--- src/rtl/lock_ctrl.sv ---
// lock_ctrl: keypad code-lock sequencer. Collects a fixed-length code,
// checks it against a programmable stored code, and drives lock, lockout
// and programming state plus the digit buffer for the display.
module lock_ctrl #(
    parameter int unsigned          CLK_FREQ     = 50_000_000,
    parameter int unsigned          CODE_LEN     = 4,
    parameter int unsigned          MAX_FAIL     = 3,
    parameter int unsigned          UNLOCK_MS    = 5000,
    parameter int unsigned          LOCKOUT_MS   = 10000,
    parameter logic [4*CODE_LEN-1:0] DEFAULT_CODE = 16'h4321
) (
    input  logic                  clk,
    input  logic                  rst_n,
    input  logic                  key_valid,
    input  logic [3:0]            key_value,
    input  logic                  prog_en,
    output logic [4*CODE_LEN-1:0] digits,
    output logic [3:0]            digit_count,
    output logic                  unlocked,
    output logic                  locked_out,
    output logic                  code_ok,
    output logic                  code_bad,
    output logic [3:0]            fail_count,
    output logic [2:0]            state
);

    localparam int unsigned DW         = 4 * CODE_LEN;
    localparam int unsigned CYC_PER_MS = CLK_FREQ / 1000;
    localparam int unsigned MAX_MS     = (UNLOCK_MS > LOCKOUT_MS) ? UNLOCK_MS : LOCKOUT_MS;
    localparam int unsigned PRE_W      = (CYC_PER_MS > 1) ? $clog2(CYC_PER_MS) : 1;
    localparam int unsigned MS_W       = (MAX_MS > 1) ? $clog2(MAX_MS + 1) : 1;

    typedef enum logic [2:0] {
        S_LOCKED   = 3'd0,
        S_ENTRY    = 3'd1,
        S_CHECK    = 3'd2,
        S_UNLOCKED = 3'd3,
        S_PROG     = 3'd4,
        S_LOCKOUT  = 3'd5
    } state_t;

    state_t          r_state;
    logic [DW-1:0]   r_digits;
    logic [DW-1:0]   r_code;
    logic [3:0]      r_count;
    logic [3:0]      r_fail;
    logic            r_unlocked;
    logic            r_locked_out;
    logic            r_code_ok;
    logic            r_code_bad;
    logic [PRE_W-1:0] r_pre;
    logic [MS_W-1:0]  r_ms;

    logic             w_key_digit;
    logic             w_key_clr;
    logic             w_key_ent;
    logic             w_room;
    logic             w_full;
    logic             w_match;
    logic [3:0]       w_fail_inc;
    logic             w_pre_wrap;
    logic             w_unlock_to;
    logic             w_lockout_to;
    logic [PRE_W-1:0] w_pre_nxt;
    logic [MS_W-1:0]  w_ms_nxt;
    logic [5:0]       w_nib_idx;

    // Key decode, buffer status and ms timer next values.
    assign w_key_digit  = key_valid && (key_value <= 4'hD);
    assign w_key_clr    = key_valid && (key_value == 4'hE);
    assign w_key_ent    = key_valid && (key_value == 4'hF);
    assign w_room       = r_count < 4'(CODE_LEN);
    assign w_full       = r_count == 4'(CODE_LEN);
    assign w_match      = w_full && (r_digits == r_code);
    assign w_fail_inc   = r_fail + 4'd1;
    assign w_nib_idx    = {r_count, 2'b00};
    assign w_pre_wrap   = r_pre == PRE_W'(CYC_PER_MS - 1);
    assign w_unlock_to  = w_pre_wrap && (r_ms == MS_W'(UNLOCK_MS - 1));
    assign w_lockout_to = w_pre_wrap && (r_ms == MS_W'(LOCKOUT_MS - 1));
    assign w_pre_nxt    = w_pre_wrap ? '0 : r_pre + PRE_W'(1);
    assign w_ms_nxt     = w_pre_wrap ? r_ms + MS_W'(1) : r_ms;

    // Sequencer FSM with registered status outputs.
    always_ff @(posedge clk or negedge rst_n) begin
        if (!rst_n) begin
            r_state      <= S_LOCKED;
            r_digits     <= '0;
            r_code       <= DEFAULT_CODE;
            r_count      <= '0;
            r_fail       <= '0;
            r_unlocked   <= 1'b0;
            r_locked_out <= 1'b0;
            r_code_ok    <= 1'b0;
            r_code_bad   <= 1'b0;
            r_pre        <= '0;
            r_ms         <= '0;
        end else begin
            r_code_ok  <= 1'b0;
            r_code_bad <= 1'b0;
            case (r_state)
                S_LOCKED: begin
                    if (w_key_digit) begin
                        r_digits <= DW'(key_value);
                        r_count  <= 4'd1;
                        r_state  <= S_ENTRY;
                    end
                end
                S_ENTRY: begin
                    if (w_key_clr) begin
                        r_digits <= '0;
                        r_count  <= '0;
                        r_state  <= S_LOCKED;
                    end else if (w_key_ent) begin
                        r_state <= S_CHECK;
                    end else if (w_key_digit && w_room) begin
                        r_digits[w_nib_idx +: 4] <= key_value;
                        r_count                  <= r_count + 4'd1;
                    end
                end
                S_CHECK: begin
                    r_digits <= '0;
                    r_count  <= '0;
                    r_pre    <= '0;
                    r_ms     <= '0;
                    if (w_match) begin
                        r_code_ok  <= 1'b1;
                        r_fail     <= '0;
                        r_unlocked <= 1'b1;
                        r_state    <= S_UNLOCKED;
                    end else begin
                        r_code_bad <= 1'b1;
                        r_fail     <= w_fail_inc;
                        if (w_fail_inc == 4'(MAX_FAIL)) begin
                            r_locked_out <= 1'b1;
                            r_state      <= S_LOCKOUT;
                        end else begin
                            r_state <= S_LOCKED;
                        end
                    end
                end
                S_UNLOCKED: begin
                    if (w_unlock_to) begin
                        r_unlocked <= 1'b0;
                        r_state    <= S_LOCKED;
                    end else begin
                        r_pre <= w_pre_nxt;
                        r_ms  <= w_ms_nxt;
                        if (w_key_digit && prog_en) begin
                            r_digits <= DW'(key_value);
                            r_count  <= 4'd1;
                            r_state  <= S_PROG;
                        end
                    end
                end
                S_PROG: begin
                    if (!prog_en) begin
                        r_digits   <= '0;
                        r_count    <= '0;
                        r_unlocked <= 1'b0;
                        r_state    <= S_LOCKED;
                    end else if (w_key_ent || w_key_clr) begin
                        r_digits <= '0;
                        r_count  <= '0;
                        if (w_key_ent && w_full) begin
                            r_code     <= r_digits;
                            r_code_ok  <= 1'b1;
                            r_unlocked <= 1'b0;
                            r_state    <= S_LOCKED;
                        end else begin
                            r_pre   <= '0;
                            r_ms    <= '0;
                            r_state <= S_UNLOCKED;
                        end
                    end else if (w_key_digit && w_room) begin
                        r_digits[w_nib_idx +: 4] <= key_value;
                        r_count                  <= r_count + 4'd1;
                    end
                end
                S_LOCKOUT: begin
                    if (w_lockout_to) begin
                        r_fail       <= '0;
                        r_locked_out <= 1'b0;
                        r_state      <= S_LOCKED;
                    end else begin
                        r_pre <= w_pre_nxt;
                        r_ms  <= w_ms_nxt;
                    end
                end
                default: begin
                    r_state <= S_LOCKED;
                end
            endcase
        end
    end

    // Output mapping.
    assign digits      = r_digits;
    assign digit_count = r_count;
    assign unlocked    = r_unlocked;
    assign locked_out  = r_locked_out;
    assign code_ok     = r_code_ok;
    assign code_bad    = r_code_bad;
    assign fail_count  = r_fail;
    assign state       = r_state;

endmodule

--- config.mk ---
export PLATFORM = ihp-sg13g2
export DESIGN_NAME = lock_ctrl
export DESIGN_NICKNAME = d
export VERILOG_FILES = /design/src/rtl/lock_ctrl.sv
export SDC_FILE = /design/constraint.sdc
export NUM_CORES = 1
export LEC_CHECK = 0
export BUFFER_PORTS_ARGS = -buffer_cell sg13g2_buf_2
export CAP_MARGIN = 15
export CORE_MARGIN = 25
export CORE_UTILIZATION = 35
export CTS_BUF_LIST = sg13g2_buf_4 sg13g2_buf_8
export CTS_CLUSTER_DIAMETER = 200
export CTS_CLUSTER_SIZE = 4
export DETAILED_ROUTE_END_ITERATION = 16
export PLACE_DENSITY_LB_ADDON = 0.15
export SKIP_LAST_GASP = 1
export SYNTH_ARGS = -nofsm -noshare
export SYNTH_HDL_FRONTEND = slang
export SYNTH_SLANG_ARGS = --single-unit
--- constraint.sdc ---
create_clock -name clk -period 1.3 [get_ports clk]
set_input_delay 0.065 -clock clk [delete_from_list [all_inputs] [get_ports clk]]
set_output_delay 0.065 -clock clk [all_outputs]
set_load 0.01 [all_outputs]
# --- Word level (Yosys, flattened, before mapping) ---
# Index checks and enable logic that the tools add are counted.
word_totals:
  in_bits: 8
  elab_cells: 137
  regBits: 77
  out_inout_bits: 31
op_classes:
  order_cmp: 2
  reduce_logical: 22
  muxes: 65
  n_addsub: 5
  eq_ne: 30
  n_shift: 2
op_table:
  columns: ["operator", "n"]
  rows:
  - ["two-way mux 16 bit", 14]
  - ["two-way mux 14 bit", 6]
  - ["one-hot mux 16 bit (5 select lines)", 1]
  - ["one-hot mux 16 bit (4 select lines)", 1]
  - ["one-hot mux 14 bit (4 select lines)", 1]
  - ["two-way mux 4 bit", 10]
  - ["two-way mux 3 bit", 10]
  - ["!= test 2 bit, second input constant", 12]
  - ["one-hot mux 4 bit (5 select lines)", 1]
  - ["one-hot mux 3 bit (6 select lines)", 1]
  - ["adder 16 x 1 -> 16 bit, second input constant", 1]
  - ["bitwise mux 16 bit", 1]
  - ["== test 16 bit", 1]
  - ["== test 16 bit, second input constant", 1]
  - ["variable shift 4 x 8 -> 16 bit, first input constant", 1]
  - ["variable part select 4 x 8 -> 16 bit", 1]
  - ["!= test 3 bit, second input constant", 5]
  - ["AND reduction 5 bit", 3]
  - ["adder 14 x 1 -> 14 bit, second input constant", 1]
  - ["== test 14 x 13 -> 1 bit, second input constant", 1]
  - ["== test 14 bit, second input constant", 1]
  - ["two-way mux 1 bit", 14]
  - ["logical AND 1 bit", 9]
  - ["adder 4 x 1 -> 4 bit, second input constant", 2]
  - ["other kinds (22)", 27]

# --- Depth between registers and ports, before layout ---
# Gate-level depths: netlist of the first run.
depth:
  ltp_word: 7
  mapped_depth: 10
  depth_no_buf: 6

# --- Worst setup path after synthesis of the first run ---
# OpenSTA, ideal clock, no wires.
synth_path:
  path_kind: "reg2reg"
  startpoint: "register r_pre[1]"
  endpoint: "register r_digits[2] (netlist: digits[2])"
  t_arrival_ns: 1.310
  n_path_buf: 4
  path_stages_with_launch: 11
  required_time_ns: 1.181
  period_less_slack_ns: 1.429
  setup_slack_ns: -0.129
  setup_ns: 0.119
  cell_sequence: "dfrbpq_1 buf_8 and4_1 buf_8 and4_1 nand4_1 o21ai_1 buf_4 buf_16 nor3_1 a21o_1"
synth_via:
  elab_chain_cells: 4
synth_rtl:
  columns: ["item", "line_no", "rtl"]
  rows:
  - ["from (decl)", "51", "logic [PRE_W-1:0] r_pre;"]
  - ["from (signal assigned)", "146", "r_pre <= w_pre_nxt;"]
  - ["from (signal assigned)", "185", "r_pre <= w_pre_nxt;"]
  - ["== test 16 bit", "77", "assign w_pre_wrap = r_pre == PRE_W'(CYC_PER_MS - 1);"]
  - ["logical AND 1 bit", "78", "assign w_unlock_to = w_pre_wrap && (r_ms == MS_W'(UNLOCK_MS - 1));"]
  - ["!= test 2 bit (no source line)", null, null]
  - ["AND reduction 5 bit (no source line)", null, null]
  - ["to (signal assigned)", "103", "r_digits <= DW'(key_value);"]
  - ["to (signal, indexed assignment)", "116", "r_digits[w_nib_idx +: 4] <= key_value;"]
  - ["to (signal assigned)", "149", "r_digits <= DW'(key_value);"]
  - ["to (decl)", "43", "logic [DW-1:0] r_digits;"]
# Every way passes these cells.
# A chain may end at the register's enable or synchronous reset.

# --- Worst setup path after layout of the first run ---
layout_path:
  startpoint: "register r_pre[2]"
  endpoint: "register r_ms[11]"
layout_via:
  elab_chain_cells: 4
  word_cells_on_any_way: 10
  cone_classes: "eq/ne (3); mux (4); reduce/logical (3)"
layout_rtl:
  columns: ["item", "line_no", "rtl"]
  rows:
  - ["== test 16 bit *", "77", null]
  - ["two-way mux 14 bit (tied with other cells)", "81", "assign w_ms_nxt = w_pre_wrap ? r_ms + MS_W'(1) : r_ms;"]
  - ["two-way mux 14 bit (tied with other cells)", "180", "if (w_lockout_to) begin"]
  - ["one-hot mux 14 bit (4 select lines) or AND reduction 6 bit (tied branches)", null, null]
  - ["to (signal assigned)", "147", "r_ms <= w_ms_nxt;"]
  - ["to (signal assigned)", "186", "r_ms <= w_ms_nxt;"]
  - ["to (decl)", "52", "logic [MS_W-1:0] r_ms;"]
# Mark *: on every way between the ends. The rest lies on a longest branch, timed or not. The select of a mux whose other input is x is not followed.

==> results.md, run 1 <==
- Failing checks: fanout limit, setup timing
- F_max: 662 MHz
- Metal3 WL: 7.79 mm
- Syn Inst Count: 491
- Pwr Total: roughly 9 mW
- DR WL/cell: approximately 25 µm
- Crit Path Class: reg2reg
- IO Port Bufs: 38
- Vias in the first global route: 4,321
- Place WS: -0.189 ns
- Final ANT Viol Nets: 0
- CTS tree: done
- Worst Hold Class: in2reg
- # clock sinks: 77
- Die width: 201 µm
- Netlist Area Pre-Place: 8010 µm²
- Max clock buf depth: 2
- Initial Util: between 30 and 40%
- Cells after DPL: 663
- DRT iter0 DRCs: about 210
- Status: finished, violations left
- Critical Path RT: approximately 1.4 ns
- Post-Place Cell Area: 9400 µm²
- N_diodes: 0
- Cell with the most instances after synthesis: dfrbpq_1
- # DRC: 0
- Reg2reg path depth: 9
- CP endpoint kind: flip-flop
- Largest cells by area after synthesis: dfrbpq_1 (47%), o21ai_1 (5.4%), mux2_1 (4.8%)
- Tcrit/Tclk final: 116%
- Initial antenna violation count: 0
- Share of the synthesized area in the top cell type: 47.1%
- Placement Rows: 39
- Total wire length: 17.1 mm
- Ports: 39
- Fin worst setup slack: -0.210 ns
- Chip Height: between 200 and 250 µm
- Leading area contributor after synthesis: dfrbpq_1
- MaxCap Viol Count: 0
- Seq/Total Area, Yosys: 47.1%
- Kind of start point of the critical path: flip-flop
- Die area: 40,500 µm²
- Cts hold-fix bufs: 0
- Overflow left after global routing: 0
- Worst Path Max Fanout: 5
- Tap cells: 0
- Minimum clock period: 1.51 ns
- Core Box Area: ~22,000 µm²
- Metal4 wire len: 257 µm
- Combinational fraction of design power: 37.9%
- First-pass GRT wire length: 27.6 mm
- Share of cells above drive strength 1: a little under a fifth
- Arrival time at the worst endpoint: 1.63 ns
- Power density over the cells: 862 nW/µm²
- Switch Pwr: 2.50 mW
- Placer Congestion: 0.474
- CTS H-tree depth: 4
- Switching Fraction: between 20% and 30%
- All-Layer GR Usage: roughly 6%
- Post-Layout Cell Count: just under 700
- Leakage: 801 nW
- Ys flop type: dfrbpq_1
- Clock skew: 0.0192 ns
- Worst relative slew slack: 89.9%
- Final Core Density: 45.9%
- Max-fanout violation count: 1
- Final Setup Violations: 57
- WL Metal2: 9.06 mm
- Yosys reg bits: 77
- Area Overhead vs Synth: 27.4%
- Sequential Power Share: 44.1%
- Max rail drop VDD: 11.3 mV
- Synth warn: 1
- Inserted Clock Buffers: 17
- Synth cell count leaders: dfrbpq_1 (77), o21ai_1 (48), nor2_1 (40), nand2_1 (29)
- Mapped Nets: 499
- Final HPWL DP: 13.6 mm
- Worst Hold Depth: 3
- Hold WS: about 0.072 ns
- Post-Syn Area per Cell: 16.3 µm²
- Max-slew violation count: 0
- Hold Vio Cnt, Final: 0
- Skew-Pair Late Insertion Delay: 0.24 ns
- Root Buffer: buf_8
- Via density: 5.93
- DR pass1 iterations: 4
- Largest net degree at the start of global routing: 17
- Setup TNS: -7.48 ns
- DR top layer: Metal4
- Clock network power share: 18.0%
- Power Internal: 6.31 mW
- Worst-path clk slew: 0.03 ns
- Yosys cell types: 35
- NumNets Final: 702
- Worst-margin pin slew: 0.253 ns
- Via Count: 4,122
- RSZ-0062 raised after global routing: true
- Finished Cell Area: 10,200 µm²
power by group through the flow:
stage                     clock network, mW  logic (mW)  registers [mW]
final                                  1.59        3.34            3.88
after global placement                    0        2.85            3.90
after detailed placement                  0        2.87            3.90
after global routing                   1.72        3.67            3.91
after floorplan                           0        1.70            3.95
after CTS                              1.63        3.07            3.88
cells in the final DEF, fill, tap and decap left out, types with 6 or more instances in the layout:
cell,instances
nand2b_1,12
a22oi_1,8
a21o_1,20
dfrbpq_1,73
inv_1,27
nand2_1,28
mux2_1,21
o21ai_1,48
nor2_1,39
nor3_1,16
nand3_1,22
nand4_1,13
and4_1,9
and2_1,17
a21oi_1,19
xnor2_1,7
a21oi_2,7
buf_8,30
buf_1,136
nor4_2,8
xor2_1,11
nor2b_1,14
or3_1,7
buf_2,61
nor3_2,6
timing repair:
| item | 4_1_cts | 5_1_grt |
|---|---|---|
| setup buffers | 6 | 9 |
| cloned | 0 | 0 |
| setup endpoints to repair | 59 | 70 |
| pin swaps | 41 | 20 |
| resized for setup | 18 | 22 |
per-layer routing:
| layer | vias to the layer above | global-route usage (%) |
|---|---|---|
| Metal1 | 2199 | - |
| Metal4 | 0 | 0 |
| Metal3 | 51 | 9.73 |
| Metal5 | - | 0 |
| Metal2 | 1872 | 14.4 |
path summary, 6_finish.rpt:
| check | from | slack [ns] | end |
|---|---|---|---|
| hold reg to reg | unlocked$_DFFE_PN0P_ | 0.30 | unlocked$_DFFE_PN0P_ |
| max in group asynchronous | rst_n | 0.84 | r_pre[1]$_DFFE_PN0P_ |
| setup / recovery | r_pre[2]$_DFFE_PN0P_ | -0.21 | r_ms[11]$_DFFE_PN0P_ |
| setup reg to reg | r_pre[2]$_DFFE_PN0P_ | -0.21 | r_ms[11]$_DFFE_PN0P_ |
| hold / removal | key_value[0] | 0.07 | digits[12]$_DFFE_PN0P_ |
| min in group asynchronous | rst_n | 0.25 | digits[9]$_DFFE_PN0P_ |
state kept, by name (all words and copies together), names as in the netlist:
name and flops:
r_pre 16, fail_count 4, r_code 16, unlocked 1
code_bad 1, state 3, digit_count 4, code_ok 1
digits 16, locked_out 1, r_ms 14
kinds of logic (layout without fill, tap and decap cells):
kind of cell | count (synthesis) | count (layout) | share of synthesized area [%]
AND/OR/NAND/NOR | 214 | 214 | 25.1
AO/OA/AOI/OAI | 105 | 105 | 13.3
flip-flops | 77 | 77 | 47.1
buffers and inverters | 56 | 260 | 6.52
multiplexers | 21 | 21 | 4.75
XOR/XNOR | 18 | 18 | 3.26
area by class of cell:
cell class                      instances  area (µm²)
Sequential cell                        77        3780
Clock buffer                           17         401
Multi-Input combinational cell        358        3850
Inverter                               24         131
Timing Repair Buffer                  216        2030
Fill cell                            1359       12000
Clock inverter                          3        16.3
worst max-delay path, stage by stage (launching register included):
cell	delay, ns
dfrbpq_2	0.19
buf_2	0.07
nand4_1	0.15
nor4_2	0.22
nand3_1	0.12
o21ai_1	0.20
buf_2	0.17
buf_1	0.09
nor3_1	0.05
mux2_1	0.13
(Power assumes the default switching activity.)
==> run 2, diff against run 1 <==
--- a/config.mk
+++ b/config.mk
@@ -7,7 +7,6 @@
 export LEC_CHECK = 0
 export BUFFER_PORTS_ARGS = -buffer_cell sg13g2_buf_2
 export CAP_MARGIN = 15
-export CORE_MARGIN = 25
 export CORE_UTILIZATION = 35
 export CTS_BUF_LIST = sg13g2_buf_4 sg13g2_buf_8
 export CTS_CLUSTER_DIAMETER = 200
==> run 2 against run 1 <==
  * The flow still finishes with violations (fanout limit, setup timing)
  * Die area shrank 14%
  * Fmax grew 3.3%
  * Power grew 1.2%
  * Critical endpoint is now digits[6]$_DFFE_PN0P_
  * Largest cell class unchanged
  * Highest routed layer unchanged
==> results.md, run 2 (synthesis gave the netlist of run 1 again) <==
- Status: finished, violations left
- Failing checks: fanout limit, setup timing
- N_diodes: 0
- Finished Cell Area: between 10,000 and 15,000 µm²
- RSZ-0062 raised after global routing: true
- Worst-path clk slew: around 0.030 ns
- Overflow left after global routing: 0
- Critical Path RT: 1.39 ns
- Largest net degree at the start of global routing: 17
- Root Buffer: buf_8
- Worst relative slew slack: about nine tenths
- Max clock buf depth: 2
- Placer Congestion: 0.442
- First-pass GRT wire length: 27.2 mm
- Share of cells above drive strength 1: around 20%
- Via density: 5.93
- Max-fanout violation count: 1
- Via Count: 4,177
- Cells after DPL: ~660
- Hold Vio Cnt, Final: 0
- Final ANT Viol Nets: 0
- Clock skew: 0.00509 ns
- All-Layer GR Usage: just under 7%
- DR pass1 iterations: 4
- Worst-margin pin slew: 0.258 ns
- Cell repeated most along the worst path: o21ai_1
- Cts hold-fix bufs: 0
- Setup TNS: -5.56 ns
- Placement Rows: 39
- CP cell instances: buf_8, nand3_1, nor4_2, buf_1, nand4_1, o21ai_1, buf_8, buf_16, o21ai_1, o21ai_1
- Crit Path Class: reg2reg
- Total wire length: 17.2 mm
- Tap cells: 0
- Max rail drop VDD: ~18 mV
- Most common cell after layout, fill and taps aside: buf_1
- Power density over the cells: 856 nW/µm²
- # clock sinks: 77
- Critical Path Slowest Stage Cell: dfrbpq_2
- CTS H-tree depth: 4
- Worst Path Max Fanout: 8
- Max incr delay on CP: 0.20 ns
- Final HPWL DP: 13.1 mm
- Max-slew violation count: 0
- Vias in the first global route: 4,345
- Post-Place Cell Area: 9390 µm²
- Kind of start point of the critical path: flip-flop
- F_max: 685 MHz
- Die width: 186 µm
- Area Overhead vs Synth: 29.8%
- Initial antenna violation count: 0
- CP endpoint kind: flip-flop
- Core Box Area: 22,200 µm²
- WL Metal2: 9.02 mm
- MaxCap Viol Count: 0
- Ports: 39
- Metal3 WL: about 7.8 mm
- NumNets Final: 711
- Die area: 34,700 µm²
- Metal4 wire len: roughly 390 µm
- WP buf/inv: 4
- DR WL/cell: 24.4 µm
- Crit-path leading delay family: simple AND/OR/NAND/NOR gates
- Pwr Total: 8.90 mW
- Skew-Pair Late Insertion Delay: around 0.23 ns
- Worst Hold Class: in2async
- Tcrit/Tclk final: 112%
- Hold WS: 0.0855 ns
- Inserted Clock Buffers: 17
- CTS tree: done
- Number of fill cells: 1,364
- Fin worst setup slack: -0.161 ns
- Area occupied by registers: 3780 µm²
- Final Setup Violations: slightly below 60
- IO Port Bufs: 38
- Post-Layout Cell Count: between 700 and 800
- Arrival time at the worst endpoint: roughly 1.6 ns
- Multi-input logic area: 3900 µm²
- DRT iter0 DRCs: 240
- Leakage: 790 nW
- # DRC: 0
- Chip Height: around 190 µm
- Most frequent cells in the layout: buf_1 (142), dfrbpq_1 (70), buf_2 (63), o21ai_1 (48), nor2_1 (38)
- Minimum clock period: ~1.5 ns
- Initial Util: 36.1%
run 2: metrics by stage:
step / setup WS (ns) / util [%]
finish: -0.161 / 46.8
floorplan: -0.116 / -
global route: -0.291 / 46.8
CTS: -0.194 / 45.6
detailed placement: -0.196 / 42.2
global placement: -0.199 / 42.2
run 2: timing repair:
action | in CTS | in global routing
setup endpoints to repair | 58 | 61
setup buffers | 19 | 12
resized for setup | 26 | 35
pin swaps | 46 | 32
run 2: worst paths after layout:
path / start / endpoint / slack (ns) / cells past startpoint
setup / recovery: r_ms[0]$_DFFE_PN0P_ / digits[6]$_DFFE_PN0P_ / -0.16 / 10
hold / removal: rst_n / r_ms[7]$_DFFE_PN0P_ / 0.09 / 1
setup reg to reg: r_ms[0]$_DFFE_PN0P_ / digits[6]$_DFFE_PN0P_ / -0.16 / 10
hold reg to reg: unlocked$_DFFE_PN0P_ / unlocked$_DFFE_PN0P_ / 0.30 / 2
max in group asynchronous: rst_n / r_pre[10]$_DFFE_PN0P_ / 0.73 / 3
min in group clk: key_value[1] / digits[13]$_DFFE_PN0P_ / 0.12 / 4
run 2: cell type report:
cell class,instances,area share [%]
clock inverter,3,0.157
multi-input combinational,358,37.5
clock buffer,17,3.85
inverter,24,1.26
timing repair buffer,225,20.9
sequential,77,36.4
run 2: per-layer routing:
layer,track usage [%],vias to the layer above,part of all wire (%)
Metal1,-,2210,-
Metal2,17.0,1896,53
Metal3,11.1,71,45
Metal4,0,0,2.3
Metal5,0,-,0
run 2: power breakdown:
part	total [mW]	switching (mW)	internal [mW]
registers	3.87	0.161	3.71
logic	3.45	1.72	1.73
clock network	1.58	0.627	0.957
